==> src/rtl/hamming_minmax_engine_pkg.sv <==
// Shared definitions for the min/max Hamming-distance engine.
//   state_t    : control FSM encoding
//   DEF_WORD_W : default operand width in bits
//   DEF_N_MAX  : default word-cache depth
package hamming_pkg;

    localparam int DEF_WORD_W = 16;
    localparam int DEF_N_MAX  = 32;

    typedef enum logic [2:0] {
        IDLE,
        LOAD,
        CMP,
        WB_MIN,
        WB_MAX,
        DONE
    } state_t;

endpackage

==> src/rtl/hamming_minmax_engine_popcount.sv <==
// Combinational population count.
//   a   : W-bit operand
//   cnt : number of set bits in a, $clog2(W+1) bits wide
module popcount #(
    parameter  int W  = 16,
    localparam int CW = $clog2(W + 1)
) (
    input  logic [W-1:0]  a,
    output logic [CW-1:0] cnt
);

    always_comb begin
        cnt = '0;
        for (int k = 0; k < W; k++)
            cnt = cnt + CW'(a[k]);
    end

endmodule

==> src/rtl/hamming_minmax_engine.sv <==
// Min/max Hamming-distance accelerator on the byte-wide data-memory port.
// Loads cfg_count words (MSB byte first) starting at cfg_base, compares all
// unordered pairs one per cycle, then writes min/max distances to cfg_res and
// cfg_res+1.
//   clk, reset     : clock, asynchronous active-low reset
//   start          : run request, honoured only in IDLE or DONE
//   cfg_base/count/res : run configuration, latched on an accepted start
//   busy, done     : status (done is sticky until the next accepted start)
//   mem_rd_*       : read port, data returns one cycle after the address
//   mem_wr_*       : write port used for the two result bytes
//   min_*/max_*    : final distances and the first pair achieving each
module hamming_minmax_engine
    import hamming_pkg::*;
#(
    parameter  int WORD_W = DEF_WORD_W,
    parameter  int N_MAX  = DEF_N_MAX,
    parameter  int ADDR_W = 8,
    localparam int DIST_W = $clog2(WORD_W + 1),
    localparam int IDX_W  = $clog2(N_MAX)
) (
    input  logic              clk,
    input  logic              reset,
    input  logic              start,
    input  logic [ADDR_W-1:0] cfg_base,
    input  logic [IDX_W:0]    cfg_count,
    input  logic [ADDR_W-1:0] cfg_res,
    output logic              busy,
    output logic              done,
    output logic [ADDR_W-1:0] mem_rd_addr,
    input  logic [7:0]        mem_rd_data,
    output logic              mem_wr_en,
    output logic [ADDR_W-1:0] mem_wr_addr,
    output logic [7:0]        mem_wr_data,
    output logic [DIST_W-1:0] min_dist,
    output logic [DIST_W-1:0] max_dist,
    output logic [IDX_W-1:0]  min_i,
    output logic [IDX_W-1:0]  min_j,
    output logic [IDX_W-1:0]  max_i,
    output logic [IDX_W-1:0]  max_j
);

    localparam int B    = WORD_W / 8;
    localparam int LD_W = $clog2(B * N_MAX + 1) + 1;
    localparam int CB_W = $clog2(B + 1);

    typedef logic [IDX_W:0] cnt_t;

    state_t            state;
    logic [ADDR_W-1:0] base_q, res_q;
    cnt_t              count_q;
    logic [LD_W-1:0]   ld_cnt, ld_total;
    logic [CB_W-1:0]   cap_byte;
    logic [IDX_W-1:0]  cap_word;
    logic [IDX_W-1:0]  ci, cj;

    logic [WORD_W-1:0] cache [N_MAX];
    logic [WORD_W-1:0] cmp_x;
    logic [DIST_W-1:0] cmp_d;
    logic              last_j, last_i;

    assign ld_total = LD_W'(count_q) * LD_W'(B);
    assign last_j   = (cnt_t'(cj) == count_q - cnt_t'(1));
    assign last_i   = (cnt_t'(ci) == count_q - cnt_t'(2));

    assign cmp_x = cache[ci] ^ cache[cj];

    popcount #(.W(WORD_W)) u_pop (
        .a   (cmp_x),
        .cnt (cmp_d)
    );

    // Address is issued while ld_cnt < ld_total; the final LOAD cycle only
    // captures the last byte, so its address is a don't-care.
    assign mem_rd_addr = (state == LOAD) ? base_q + ADDR_W'(ld_cnt) : '0;

    // Write port decoded from state so reset removes it without waiting on clk.
    assign mem_wr_en   = (state == WB_MIN) || (state == WB_MAX);
    assign mem_wr_addr = (state == WB_MIN) ? res_q :
                         (state == WB_MAX) ? res_q + ADDR_W'(1) : '0;
    assign mem_wr_data = (state == WB_MIN) ? 8'(min_dist) :
                         (state == WB_MAX) ? 8'(max_dist) : '0;

    // Byte k of the load arrives during LOAD cycle k+1; bytes shift in MSB-first.
    always_ff @(posedge clk) begin
        if (state == LOAD && ld_cnt != '0)
            cache[cap_word] <= WORD_W'({cache[cap_word], mem_rd_data});
    end

    always_ff @(posedge clk or negedge reset) begin
        if (!reset) begin
            state    <= IDLE;
            busy     <= 1'b0;
            done     <= 1'b0;
            base_q   <= '0;
            res_q    <= '0;
            count_q  <= '0;
            ld_cnt   <= '0;
            cap_byte <= '0;
            cap_word <= '0;
            ci       <= '0;
            cj       <= '0;
            min_dist <= DIST_W'(WORD_W);
            max_dist <= '0;
            min_i    <= '0;
            min_j    <= '0;
            max_i    <= '0;
            max_j    <= '0;
        end else begin
            case (state)
                IDLE, DONE: begin
                    if (start) begin
                        state    <= LOAD;
                        busy     <= 1'b1;
                        done     <= 1'b0;
                        base_q   <= cfg_base;
                        res_q    <= cfg_res;
                        count_q  <= (cfg_count > cnt_t'(N_MAX)) ? cnt_t'(N_MAX) : cfg_count;
                        ld_cnt   <= '0;
                        cap_byte <= '0;
                        cap_word <= '0;
                        min_dist <= DIST_W'(WORD_W);
                        max_dist <= '0;
                        min_i    <= '0;
                        min_j    <= '0;
                        max_i    <= '0;
                        max_j    <= '0;
                    end
                end
                LOAD: begin
                    if (ld_cnt != '0) begin
                        if (cap_byte == CB_W'(B - 1)) begin
                            cap_byte <= '0;
                            cap_word <= cap_word + IDX_W'(1);
                        end else begin
                            cap_byte <= cap_byte + CB_W'(1);
                        end
                    end
                    if (ld_cnt == ld_total) begin
                        ci    <= '0;
                        cj    <= IDX_W'(1);
                        // Fewer than two words: no pairs, results stay at their init values.
                        state <= (count_q < cnt_t'(2)) ? WB_MIN : CMP;
                    end else begin
                        ld_cnt <= ld_cnt + LD_W'(1);
                    end
                end
                CMP: begin
                    // Strict compares keep the earliest pair on ties.
                    if (cmp_d < min_dist) begin
                        min_dist <= cmp_d;
                        min_i    <= ci;
                        min_j    <= cj;
                    end
                    if (cmp_d > max_dist) begin
                        max_dist <= cmp_d;
                        max_i    <= ci;
                        max_j    <= cj;
                    end
                    if (last_j) begin
                        if (last_i) begin
                            state <= WB_MIN;
                        end else begin
                            ci <= ci + IDX_W'(1);
                            cj <= ci + IDX_W'(2);
                        end
                    end else begin
                        cj <= cj + IDX_W'(1);
                    end
                end
                WB_MIN: state <= WB_MAX;
                WB_MAX: begin
                    state <= DONE;
                    busy  <= 1'b0;
                    done  <= 1'b1;
                end
                default: state <= IDLE;
            endcase
        end
    end

endmodule

==> config.mk <==
export PLATFORM = asap7
export DESIGN_NAME = hamming_minmax_engine
export DESIGN_NICKNAME = d
export VERILOG_FILES = /design/src/rtl/hamming_minmax_engine_pkg.sv /design/src/rtl/hamming_minmax_engine_popcount.sv /design/src/rtl/hamming_minmax_engine.sv
export SDC_FILE = /design/constraint.sdc
export NUM_CORES = 1
export LEC_CHECK = 0
export ABC_AREA = 1
export BUFFER_PORTS_ARGS = -buffer_cell BUFx4_ASAP7_75t_R
export CORE_UTILIZATION = 30
export CORNER = TC
export DETAILED_ROUTE_END_ITERATION = 16
export PLACE_DENSITY_LB_ADDON = 0.08
export REMOVE_ABC_BUFFERS = 1
export SKIP_LAST_GASP = 1
export SYNTH_ARGS = -nofsm -noshare
export SYNTH_HDL_FRONTEND = slang
export SYNTH_SLANG_ARGS = --single-unit
==> constraint.sdc <==
# times in ps, capacitances in fF
create_clock -name clk -period 1310 [get_ports clk]
set_input_delay 262 -clock clk [delete_from_list [all_inputs] [get_ports clk]]
set_output_delay 262 -clock clk [all_outputs]
set_load 5 [all_outputs]
# Yosys cells after proc, flatten, opt, wreduce, memory -nomap -nowiden
# Memory sizes are Yosys's and may differ from the RTL's.
# Cells that the tools add are included.
# word_totals
ff_bits,82
mem_bits_rw,512
in_bits,33
out_inout_bits,57
elab_cells,137
n_memories,1
# classes
n_addsub,25
n_lt_le_gt_ge,4
eq_ne,20
mux,50
bitwise_logic,1
n_reduce_logical,19
# memory_table
name,depth,width,rd,rd_clocked_by_memory_dff,write_ports,line,rtl
cache,32,16,3,0,1,hamming_minmax_engine.sv:56,logic [WORD_W-1:0] cache [N_MAX];
# ops
operator,count
$mux 5,18
$pmux 5 s2,9
$add 5x1->5,14
$mux 8,5
$add 8x1->8 const B,2
$pmux 8 s2,1
$xor 16x16->16,1
$add 5x1->5 const B,3
$pmux 3 s5,1
$reduce_and 3->1,5
$ne 2x2->1 const B,7
$eq 5x6->1,2
$mux 3,4
$reduce_and 4->1,3
$add 8x8->8,1
$eq 8x7->1,1
$reduce_bool 2->1,4
$reduce_bool 8->1,1
$eq 3x2->1 const B,2
$eq 3x3->1 const B,2
$gt 6x6->1 const B,1
$lt 6x2->1 const B,1
$mux 2,3
$mux 6,1
other kinds (19),27

# Depth between registers and ports, before layout
# Gate-level depths: netlist of the first run.
# An unclocked memory read counts as a cell.
# depth
word_depth,20
depth_mapped,33
mapped_depth_nobuf,29

# Hierarchy
# From an unflattened synthesis of the first run, not the netlist that was laid out.
# hier_totals
hier_cells,4721
area_unflattened_um2,566.841
# by_module_without_submodules
module,n_inst,cells_per_inst,area_per_inst_um2,seq_area_each_um2
hamming_minmax_engine,1,4655,560.091,180.384
popcount,1,66,6.751,0.000

# Worst setup path after synthesis of the first run
# OpenSTA, ideal clock, no wires.
# synth_path
path_type,reg-to-reg
start,reg ci[0]
end,reg min_dist[0]
setup_ps,28.6
t_arrival_ps,1041.6
slack_ps,239.7
stages_incl_launch_ff,34
synth_period_minus_slack_ps,1070.3
cell_sequence,DFFASRHQNx1 > INVx2 > BUFx3 > BUFx3 > BUFx2 > OA21x2 > OA21x2 > AO221x1 > AND2x2 > AO21x1 > AO221x1 > NOR2x1 > AO21x1 > XNOR2x2 > FAx1 > FAx1 > INVx1 > FAx1 > INVx1 > FAx1 > FAx1 > INVx1 > FAx1 > INVx1 > FAx1 > INVx1 > MAJx2 > NOR2x1 > INVx1 > OAI21x1 > NOR2x1 > BUFx2 > OAI21x1 > OAI21x1
# synth_via
elab_chain_cells,20
elab_cells_between_ends,22
cone_classes,add/sub (15); order compare (1); eq/ne (1); mux (2); bitwise (1); reduce/logical (1); memory (1)
# synth_lines
item,line,rtl
start: declaration,hamming_minmax_engine.sv:54,"logic [IDX_W-1:0] ci, cj;"
start signal: assignment,hamming_minmax_engine.sv:163,ci <= ci + IDX_W'(1);
$mem_v2 32x16 (*),--,
$xor 16x16->16 (*),hamming_minmax_engine.sv:65,assign cmp_x = cache[ci] ^ cache[cj];
$add 1x1->2,hamming_minmax_engine_popcount.sv:15,cnt = cnt + CW'(a[k]);
$add 5x1->5 (13 in a row),hamming_minmax_engine_popcount.sv:15,
$add 5x1->5 (*),hamming_minmax_engine_popcount.sv:15,
$lt 5x5->1,hamming_minmax_engine.sv:149,if (cmp_d < min_dist) begin
$ne 2x2->1 (no line),--,
$reduce_and 3->1 (no line),--,
end signal: assignment,hamming_minmax_engine.sv:102,min_dist <= DIST_W'(WORD_W);
end signal: assignment,hamming_minmax_engine.sv:121,min_dist <= DIST_W'(WORD_W);
end signal: assignment,hamming_minmax_engine.sv:150,min_dist <= cmp_d;
end: declaration,hamming_minmax_engine.sv:34,"output logic [DIST_W-1:0] min_dist,"
# Every way passes the cells marked *; elsewhere a longest branch is shown, timed or not. The select of a mux whose other input is x is not followed.
# A chain may end at the register's enable or synchronous reset.

# Final worst setup path of the first run
# layout_path
start,reg cj[0]
end,reg min_j[4]
# layout_via
elab_chain_cells,20
# layout_lines
item,line,rtl
start: declaration,hamming_minmax_engine.sv:54,
start signal: assignment,hamming_minmax_engine.sv:164,cj <= ci + IDX_W'(2);
start signal: assignment,hamming_minmax_engine.sv:167,cj <= cj + IDX_W'(1);
$mem_v2 32x16 (*),--,
$xor 16x16->16 (*),hamming_minmax_engine.sv:65,
$add 1x1->2,hamming_minmax_engine_popcount.sv:15,
$add 5x1->5 (13 in a row),hamming_minmax_engine_popcount.sv:15,
$add 5x1->5 (*),hamming_minmax_engine_popcount.sv:15,
$lt 5x5->1 (*),hamming_minmax_engine.sv:149,
$ne 2x2->1 (no line) (*),--,
$reduce_and 3->1 (no line) (*),--,
end signal: assignment,hamming_minmax_engine.sv:152,min_j <= cj;
end: declaration,hamming_minmax_engine.sv:37,"output logic [IDX_W-1:0] min_j,"
# Every way passes the cells marked *; elsewhere a longest branch is shown, timed or not.

==> results of run 1 <==
==> cells by family after synthesis <==
logic type,synth area share [%]
adders and majority gates,0.7320
and+or+nand+nor,21.54
DFF,33.05
AOI/OAI and AO/OA,32.37
other,0.01603
buffers and inverters,10.97
xor gates and xnor gates,1.322
==> where the power goes <==
part	internal [mW]	total, mW	leakage, nW	switching (mW)
clock	0.350	0.565	33.4	0.215
sequential	0.619	0.672	125	0.0527
combinational	0.913	2.45	375	1.53
total	1.88	3.68	534	1.80
==> worst reg2reg max path: cells and delay by family (launching register included) <==
family                   cells  stage delay, ps
buffers and inverters        8             210
adder cells (fa/ha/maj)      8             516
XOR/XNOR                     2              97
flip-flops                   1              80
AND/OR/NAND/NOR              5             219
AO/OA/AOI/OAI                6             107
==> cells in the mapped netlist (24+ instances only) <==
master and instances:
AND2x2 73, AND3x1 91, AND4x1 33, AO21x1 739, AO221x1 118, AO22x1 129, AO32x1 24, AOI21x1 101
BUFx2 378, DFFASRHQNx1 82, DFFHQNx1 512, INVx1 658, NAND2x1 130, NOR2x1 703, OA211x2 74, OA21x2 261
OA22x2 30, OAI21x1 163, OR3x1 233, XOR2x2 31
==> registers in the layout (all words and copies together), names as in the netlist, 6 cells and up <==
signal / count
count_q: 6
base_q: 8
ld_cnt: 8
res_q: 8
cache: 512
==> routing by layer <==
| layer | vias up | GRT usage, % |
|---|---|---|
| M1 | 15500 | - |
| M2 | 25130 | 28.82 |
| M3 | 2273 | 22.24 |
| M4 | 169 | 2.213 |
| M5 | 0 | 0.9817 |
| M6 | 0 | 0 |
| M7 | - | 0 |
==> final cells by class <==
class                           count  area [sq um]
Sequential cell                   594         180.4
Multi-Input combinational cell   3045         305.4
Tap cell                          393         11.46
Fill cell                        8785          1234
Tie cell                           85         3.718
Clock buffer                       63         20.60
Clock inverter                      7        0.5978
Inverter                          663         29.29
Timing Repair Buffer              193         20.53
==> through the flow <==
stage,util (%),setup WS (ps),setup TNS (ps),instances
6_report,31.67,59.31,0,5043
3_5_place_dp,30.50,67.98,0,4973
2_1_floorplan,-,-960.0,-31699,4387
4_1_cts,31.67,66.35,0,5043
3_3_place_gp,30.50,61.72,0,4973
5_1_grt,31.67,21.82,0,5043
==> final timing paths <==
path	endpoint	slack [ps]	cells after the start
setup / recovery	min_j[4]	59	29
hold / removal	min_dist[2]	55	1
setup reg to reg	min_j[4]	59	29
min in group asynchronous	base_q[6]	199	1
max in group asynchronous	min_dist[4]	988	1
hold reg to reg	min_dist[2]	55	1
==> qor.yml, run 1 <==
crit_buf_inv: 8
slowest_delay_ps: 108
path_class: "register to register"
start_util_pct: 30.22
slew_violations: 0
cts_tree: "done"
grt_pass1_vias: 36180
vias_per_cell: 8.542
vdd.ir_drop.worst_uv: 8229
drtAntennaViolNets: 0
synth.avg_cell_area_sq_um: 0.1158
wl_m2_um: 8695
wl_um: 19310
fin_area_sq_um: 572.0
startpoint_type: "register"
async_flop_share_pct: 13.80
finalHoldViolations: 0
cts.path.max_buffers: 3
synth_area_leader_cell: "DFFHQNx1"
grt_pass1_wl_um: 26330
final_common_cell: "AO21x1"
grt_usage_pct: 11.17
synth_top_area_share_pct: 27.36
finClkSkew_ps: 11.07
reg2reg_from: "cj[0]"
row_count: 157
critPathSlowestCell: "FAx1"
drt-initial-drc-count: 953
portBuffers: 86
p_leak_nw: 533.8
ys_warn_count: 1
m3_length_um: 9033
synth_top_cells_by_area: "DFFHQNx1 (27%), AO21x1 (12%), NOR2x1 (11%), DFFASRHQNx1 (5.7%), INVx1 (5.3%)"
p_total_mw: 3.683
clock_latency_ps: 91
post_cts_resized: 0
cts_buffers: 39
cts_hold_buf: 0
critPathMaxFanout: 43
m4_length_um: 1377
hold_class: "register to register"
antenna_cells: 0
fin_crit_ps: 1251
netlist_area_sq_um: 545.8
crit_top_cell: "FAx1"
yosysSeqAreaShare_pct: 33.05
hp-start: "min_dist[2]"
drc: 0
hold_ws_ps: 55.42
critPathLaunch: "cj[0]"
rsz0062_at_grt: "false"
crit_required_ps: 1376
htree_levels: 2
dpl.hpwl_um: 12130
dieArea_sq_um: 1994
synthFlopType: "DFFHQNx1"
grt-ovfl-total: 0
status: "finished clean"
grt_max_degree: 88
finalSetupViolCount: 0
relSlewSlack_pct: 18.24
dieHeight_um: 44.65
core_sq_um: 1806
drive_gt1_share_pct: 16.43
num_vias: 43080
ys_seq_elements: 594
clkTransAtPathRegs_ps: 17
numClockSinks: 594
critPathCaptureType: "register"
max_cap_viol_count: 0
cts_root_buf: "BUFx16f"
gp_congestion: 0.5760
period_share_pct: 95.47
nets: 4671
final_cell_mix: "AO21x1 (739), NOR2x1 (703), INVx1 (654)"
routed.top_layer: "M5"
synthToLayoutAreaGrowth_pct: 4.806
syn_inst: 4713
wl_per_cell_um: 3.830
ys_types: 43
firstDrtPassIters: 4
pwr_density_cell_nw_per_um2: 6439
place_area_sq_um: 550.8
crit_family: "adder cells"
worst_pin_slew_ps: 261.6
cp.arrival_ps: 1317
cts_setup_buffers: 0
die_w_um: 44.65
io_pins: 90
fmax_ghz: 0.7996
Power figures use the tool's default switching activity.
==> run 2, diff against run 1 <==
--- a/config.mk
+++ b/config.mk
@@ -10,7 +10,7 @@
 export CORE_UTILIZATION = 30
 export CORNER = TC
 export DETAILED_ROUTE_END_ITERATION = 16
-export PLACE_DENSITY_LB_ADDON = 0.08
+export PLACE_DENSITY = 0.56
 export REMOVE_ABC_BUFFERS = 1
 export SKIP_LAST_GASP = 1
 export SYNTH_ARGS = -nofsm -noshare
==> qor.yml, run 2 (synthesized netlist as in run 1, its figures left out) <==
status: "finished clean"
post_cts_resized: 0
grt_pass1_vias: 36470
globalRoute.busiestLayer: "M2"
start_util_pct: 30.22
timing.rr.end: "min_j[2]"
slew_violations: 0
grt-ovfl-total: 0
cts_buffers: 38
finClkSkew_ps: 12.42
worst-r2r-cell-count: 28
largest_reg_flops: 512
crit_required_ps: 1374
numClockSinks: 594
io_pins: 90
pwr_density_cell_nw_per_um2: 6452
final_cell_mix: "AO21x1 (739), NOR2x1 (703), INVx1 (654)"
nets: 4654
seq_area_sq_um: 180.4
worst_pin_slew_ps: 237.0
m4_usage_pct: 2.901
vdd.ir_drop.worst_uv: 13240
cts_tree: "done"
wl_um: 17010
drive_gt1_share_pct: 16.12
hold_class: "register to register"
power_frac_seq_pct: 18.3
critPathCaptureType: "register"
fin_crit_ps: 1206
comb_power_share_pct: 66.8
drt-initial-drc-count: 1056
period_share_pct: 92.03
relSlewSlack_pct: 25.95
reg2reg_from: "cj[0]"
grt.m2_usage_pct: 24.02
utilization_pct: 31.56
hold_end: "max_dist[1]"
finalSetupViolCount: 0
gp_congestion: 0.5936
finalHoldViolations: 0
hp-start: "max_dist[1]"
setup_tns_ps: 0
path_class: "register to register"
crit_buf_inv: 8
rsz0062_at_grt: "false"
swShare_pct: 48.29
crit_top_cell: "FAx1"
grt_usage_pct: 9.809
grt_max_degree: 83
power.switching_mw: 1.776
startpoint_type: "register"
final_common_cell: "AO21x1"
clock_latency_ps: 93
dieArea_sq_um: 1994
core_sq_um: 1806
reg2reg_slack_ps: 104
htree_levels: 2
drc: 0
wl_per_cell_um: 3.384
dpl.hpwl_um: 10820
vias_per_cell: 8.581
critPathSlowestCell: "DFFASRHQNx1"
multi_input_area_sq_um: 305.4
drtAntennaViolNets: 0
num_vias: 43130
p_leak_nw: 528.9
fin_area_sq_um: 570.0
cts.path.max_buffers: 3
cts_setup_buffers: 0
top_register: "cache"
intPower_mw: 1.901
crit_family: "adder cells"
fillerInstances: 8435
antenna_cells: 0
m3_usage_pct: 19.53
cts_root_buf: "BUFx16f"
place_area_sq_um: 548.9
clkTransAtPathRegs_ps: 17
row_count: 157
synthToLayoutAreaGrowth_pct: 4.443
portBuffers: 86
max_cap_viol_count: 0
dieHeight_um: 44.65
die_w_um: 44.65
pwr-share-clk_pct: 15.0
grt_pass1_wl_um: 23920
slowest_delay_ps: 96
fmax_ghz: 0.8295
firstDrtPassIters: 4
cp.arrival_ps: 1270
cts_hold_buf: 0
holdPathStages: 1
critPathMaxFanout: 41
==> run 2: worst max-delay path by stage <==
stage,start,to,slack [ps],cells past startpoint
after floorplan,cj[0],min_dist[4],-960,28
after global placement,ci[0],min_dist[4],55,31
after detailed placement,ci[0],min_dist[4],51,31
after CTS,ci[0],min_j[3],52,31
after global routing,ci[1],min_j[3],57,29
final,cj[0],min_j[2],104,28
==> run 2: layout make-up <==
type / instances / share of cell area (%)
flip-flops and latches: 594 / 31.65
clock buffers: 56 / 3.422
tie cells: 85 / 0.6522
clock inverters: 13 / 0.2558
inverters: 663 / 5.139
well taps: 393 / 2.010
multi-input cells: 3045 / 53.58
repair buffers: 177 / 3.294
==> run 2: worst reg2reg max path, delay by kind of cell (launching register included) <==
kind | cells | stage delay (ps)
compound gates | 6 | 151
flops | 1 | 96
buf+inv | 8 | 242
simple gates | 5 | 203
fa+ha+maj | 8 | 449
xor+xnor | 1 | 41
==> run 2: power groups by stage <==
| stage | sequential (mW) | clock, mW | combinational (mW) |
|---|---|---|---|
| floorplan | 0.741 | 0 | 2.17 |
| global placement | 0.689 | 0 | 2.43 |
| detailed placement | 0.688 | 0 | 2.40 |
| CTS | 0.671 | 0.554 | 2.40 |
| global route | 0.674 | 0.569 | 2.48 |
| finish | 0.671 | 0.551 | 2.46 |
==> run 2: metrics by stage <==
stage          instances  power, mW  setup slack, ps  hold WS [ps]
2_1_floorplan       4387      2.909           -960.0         54.67
5_1_grt             5026      3.724            57.41         57.86
3_5_place_dp        4955      3.088            51.46         56.69
6_report            5026      3.678            104.5         55.85
4_1_cts             5024      3.629            51.97         56.44
3_3_place_gp        4955      3.121            54.59         56.34
==> run 2: per-layer routing <==
metal / routed length [um] / share of wire [%]
M3: 7963 / 47
M4: 2021 / 12
M6: 1 / 0.0059
M2: 6717 / 39
M7: 0 / 0
M5: 306 / 1.8
==> run 3, diff against run 2 <==
--- a/config.mk
+++ b/config.mk
@@ -5,7 +5,6 @@
 export SDC_FILE = /design/constraint.sdc
 export NUM_CORES = 1
 export LEC_CHECK = 0
-export ABC_AREA = 1
 export BUFFER_PORTS_ARGS = -buffer_cell BUFx4_ASAP7_75t_R
 export CORE_UTILIZATION = 30
 export CORNER = TC
==> qor.yml, run 3 <==
synth_top_area_share_pct: 27.42
place_area_sq_um: 543.1
reg2reg_from: "ci[0]"
grt-ovfl-total: 0
finClkSkew_ps: 11.57
synthFlopType: "DFFHQNx1"
fin_area_sq_um: 564.5
final_cell_mix: "NAND2x1 (668), AO21x1 (532), DFFHQNx1 (512)"
synth_commonest_cells: "NAND2x1 (668), AO21x1 (532), DFFHQNx1 (512)"
firstDrtPassIters: 4
violations: "slew limit"
period_share_pct: 97.45
die_w_um: 44.60
final_common_cell: "NAND2x1"
hold_class: "register to register"
worst-r2r-cell-count: 22
critPathSlowestCell: "DFFASRHQNx1"
netlist_area_sq_um: 544.5
slew_violations: 49
io_pins: 90
timing.rr.end: "min_j[1]"
worst_pin_slew_ps: 362.7
htree_levels: 2
dieArea_sq_um: 1989
num_vias: 44900
wl_per_cell_um: 3.690
post-place-ws_ps: 68.98
finalSetupViolCount: 0
fin_cells: 4836
dpl.hpwl_um: 10130
antenna_cells: 0
drive_gt1_share_pct: 30.63
utilization_pct: 31.29
synth.avg_cell_area_sq_um: 0.1189
row_count: 157
worst-path-stages: 22
setup_slack_ps: 33.36
clock_latency_ps: 92
post_cts_resized: 0
gp_congestion: 0.5682
setup_tns_ps: 0
startpoint_type: "register"
cts_root_buf: "BUFx16f"
nets: 4464
drtAntennaViolNets: 0
cp.arrival_ps: 1353
cts_setup_buffers: 0
yosysSeqAreaShare_pct: 33.13
synthToLayoutAreaGrowth_pct: 3.674
crit_top_cell: "FAx1"
yosysMostFrequentCell: "NAND2x1"
synth_area_leader_cell: "DFFHQNx1"
drt-initial-drc-count: 1163
critPathCaptureType: "register"
numClockSinks: 594
cts.path.max_buffers: 3
ys_warn_count: 1
largest_reg_flops: 512
crit_buf_inv: 5
pwr_density_cell_nw_per_um2: 6367
crit_required_ps: 1387
fmax_ghz: 0.7833
dieHeight_um: 44.60
syn_inst: 4578
drc: 0
core_sq_um: 1804
place_inst: 4768
vdd.ir_drop.worst_uv: 7175
status: "complete, but fails checks"
relSlewSlack_pct: -13.36
rsz0062_at_grt: "false"
critPathMaxFanout: 65
cts_tree: "done"
crit_family: "adder cells"
crit_end: "min_j[1]"
async_flop_share_pct: 13.80
ys_seq_elements: 594
max_cap_viol_count: 0
crit_chain: "INVx3, OA211x2, OR3x1, AND3x1, OR3x1, NAND2x1, XNOR2x2, FAx1, FAx1, INVx1, FAx1, INVx1, FAx1, FAx1, INVx1, FAx1, INVx1, FAx1, MAJx2, MAJx2, AO221x1, AO32x1"
clkTransAtPathRegs_ps: 19
critPathLaunch: "ci[0]"
grt_pass1_wl_um: 24760
cts_buffers: 37
reg2reg_slack_ps: 33
finalHoldViolations: 0
fin_crit_ps: 1277
cts_hold_buf: 0
slowest_delay_ps: 131
ys_types: 48
path_class: "register to register"
grt_pass1_vias: 36740
wl_um: 17850
vias_per_cell: 9.284
grt_max_degree: 116
p_leak_nw: 537.6
portBuffers: 86
top_register: "cache"
grt_usage_pct: 10.25
synth_top_cells_by_area: "DFFHQNx1 (27%), NAND2x1 (11%), OA211x2 (9.3%), AO21x1 (8.5%), OA21x2 (8.5%)"
start_util_pct: 30.19
==> run 3: worst reg2reg max path, delay by kind of cell (launching register included) <==
kind,cells,stage delay (ps)
fa+ha+maj,9,568
buf+inv,5,215
compound gates,3,207
flops,1,131
simple gates,4,102
xor+xnor,1,41
==> run 3: worst min-delay path by stage <==
stage | startpoint | end | cells after the start
finish | cache[21][1] | cache[21][1] | 1
detailed placement | cache[21][1] | cache[21][1] | 1
floorplan | cache[21][0] | cache[21][0] | 1
CTS | cache[21][1] | cache[21][1] | 1
global route | cache[21][1] | cache[21][1] | 1
global placement | cache[21][1] | cache[21][1] | 1
==> run 3: cells by family after synthesis <==
| logic type | Yosys count | share of synthesized area (%) |
|---|---|---|
| DFF | 594 | 33.13 |
| other | 2 | 0.01607 |
| buffers and inverters | 843 | 9.372 |
| and+or+nand+nor | 1424 | 23.13 |
| AOI/OAI and AO/OA | 1642 | 32.10 |
| xor gates and xnor gates | 48 | 1.422 |
| adders and majority gates | 25 | 0.8301 |
==> run 3: final cells by class <==
type,instances,area [sq um]
Tie cell,85,3.718
Multi-Input combinational cell,3139,313.0
Tap cell,393,11.46
Sequential cell,594,180.4
Inverter,383,16.91
Clock buffer,55,19.41
Fill cell,8238,1239
Clock inverter,13,1.983
Timing Repair Buffer,174,17.64
==> run 3: power breakdown <==
part           leakage (nW)  internal [mW]  switching [mW]
logic                   379          0.977            1.23
registers               125          0.713           0.121
clock network          32.9          0.337           0.219
total                   538           2.03            1.57
==> run 3: stage by stage <==
stage	hold WS [ps]	power (mW)
after floorplan	56.70	2.956
after global placement	60.51	3.030
after detailed placement	61.09	3.022
after CTS	61.28	3.568
after global routing	65.00	3.676
final	62.63	3.594
==> run 3: per-layer routing <==
| metal | vias up | track usage (%) | wire, um | share of wire (%) |
|---|---|---|---|---|
| M4 | 204 | 2.376 | 2221 | 12 |
| M6 | 0 | 0 | 4 | 0.022 |
| M1 | 15500 | - | - | - |
| M7 | - | 0 | 0 | 0 |
| M5 | 7 | 1.252 | 284 | 1.6 |
| M3 | 3654 | 20.96 | 8551 | 48 |
| M2 | 25540 | 25.15 | 6785 | 38 |
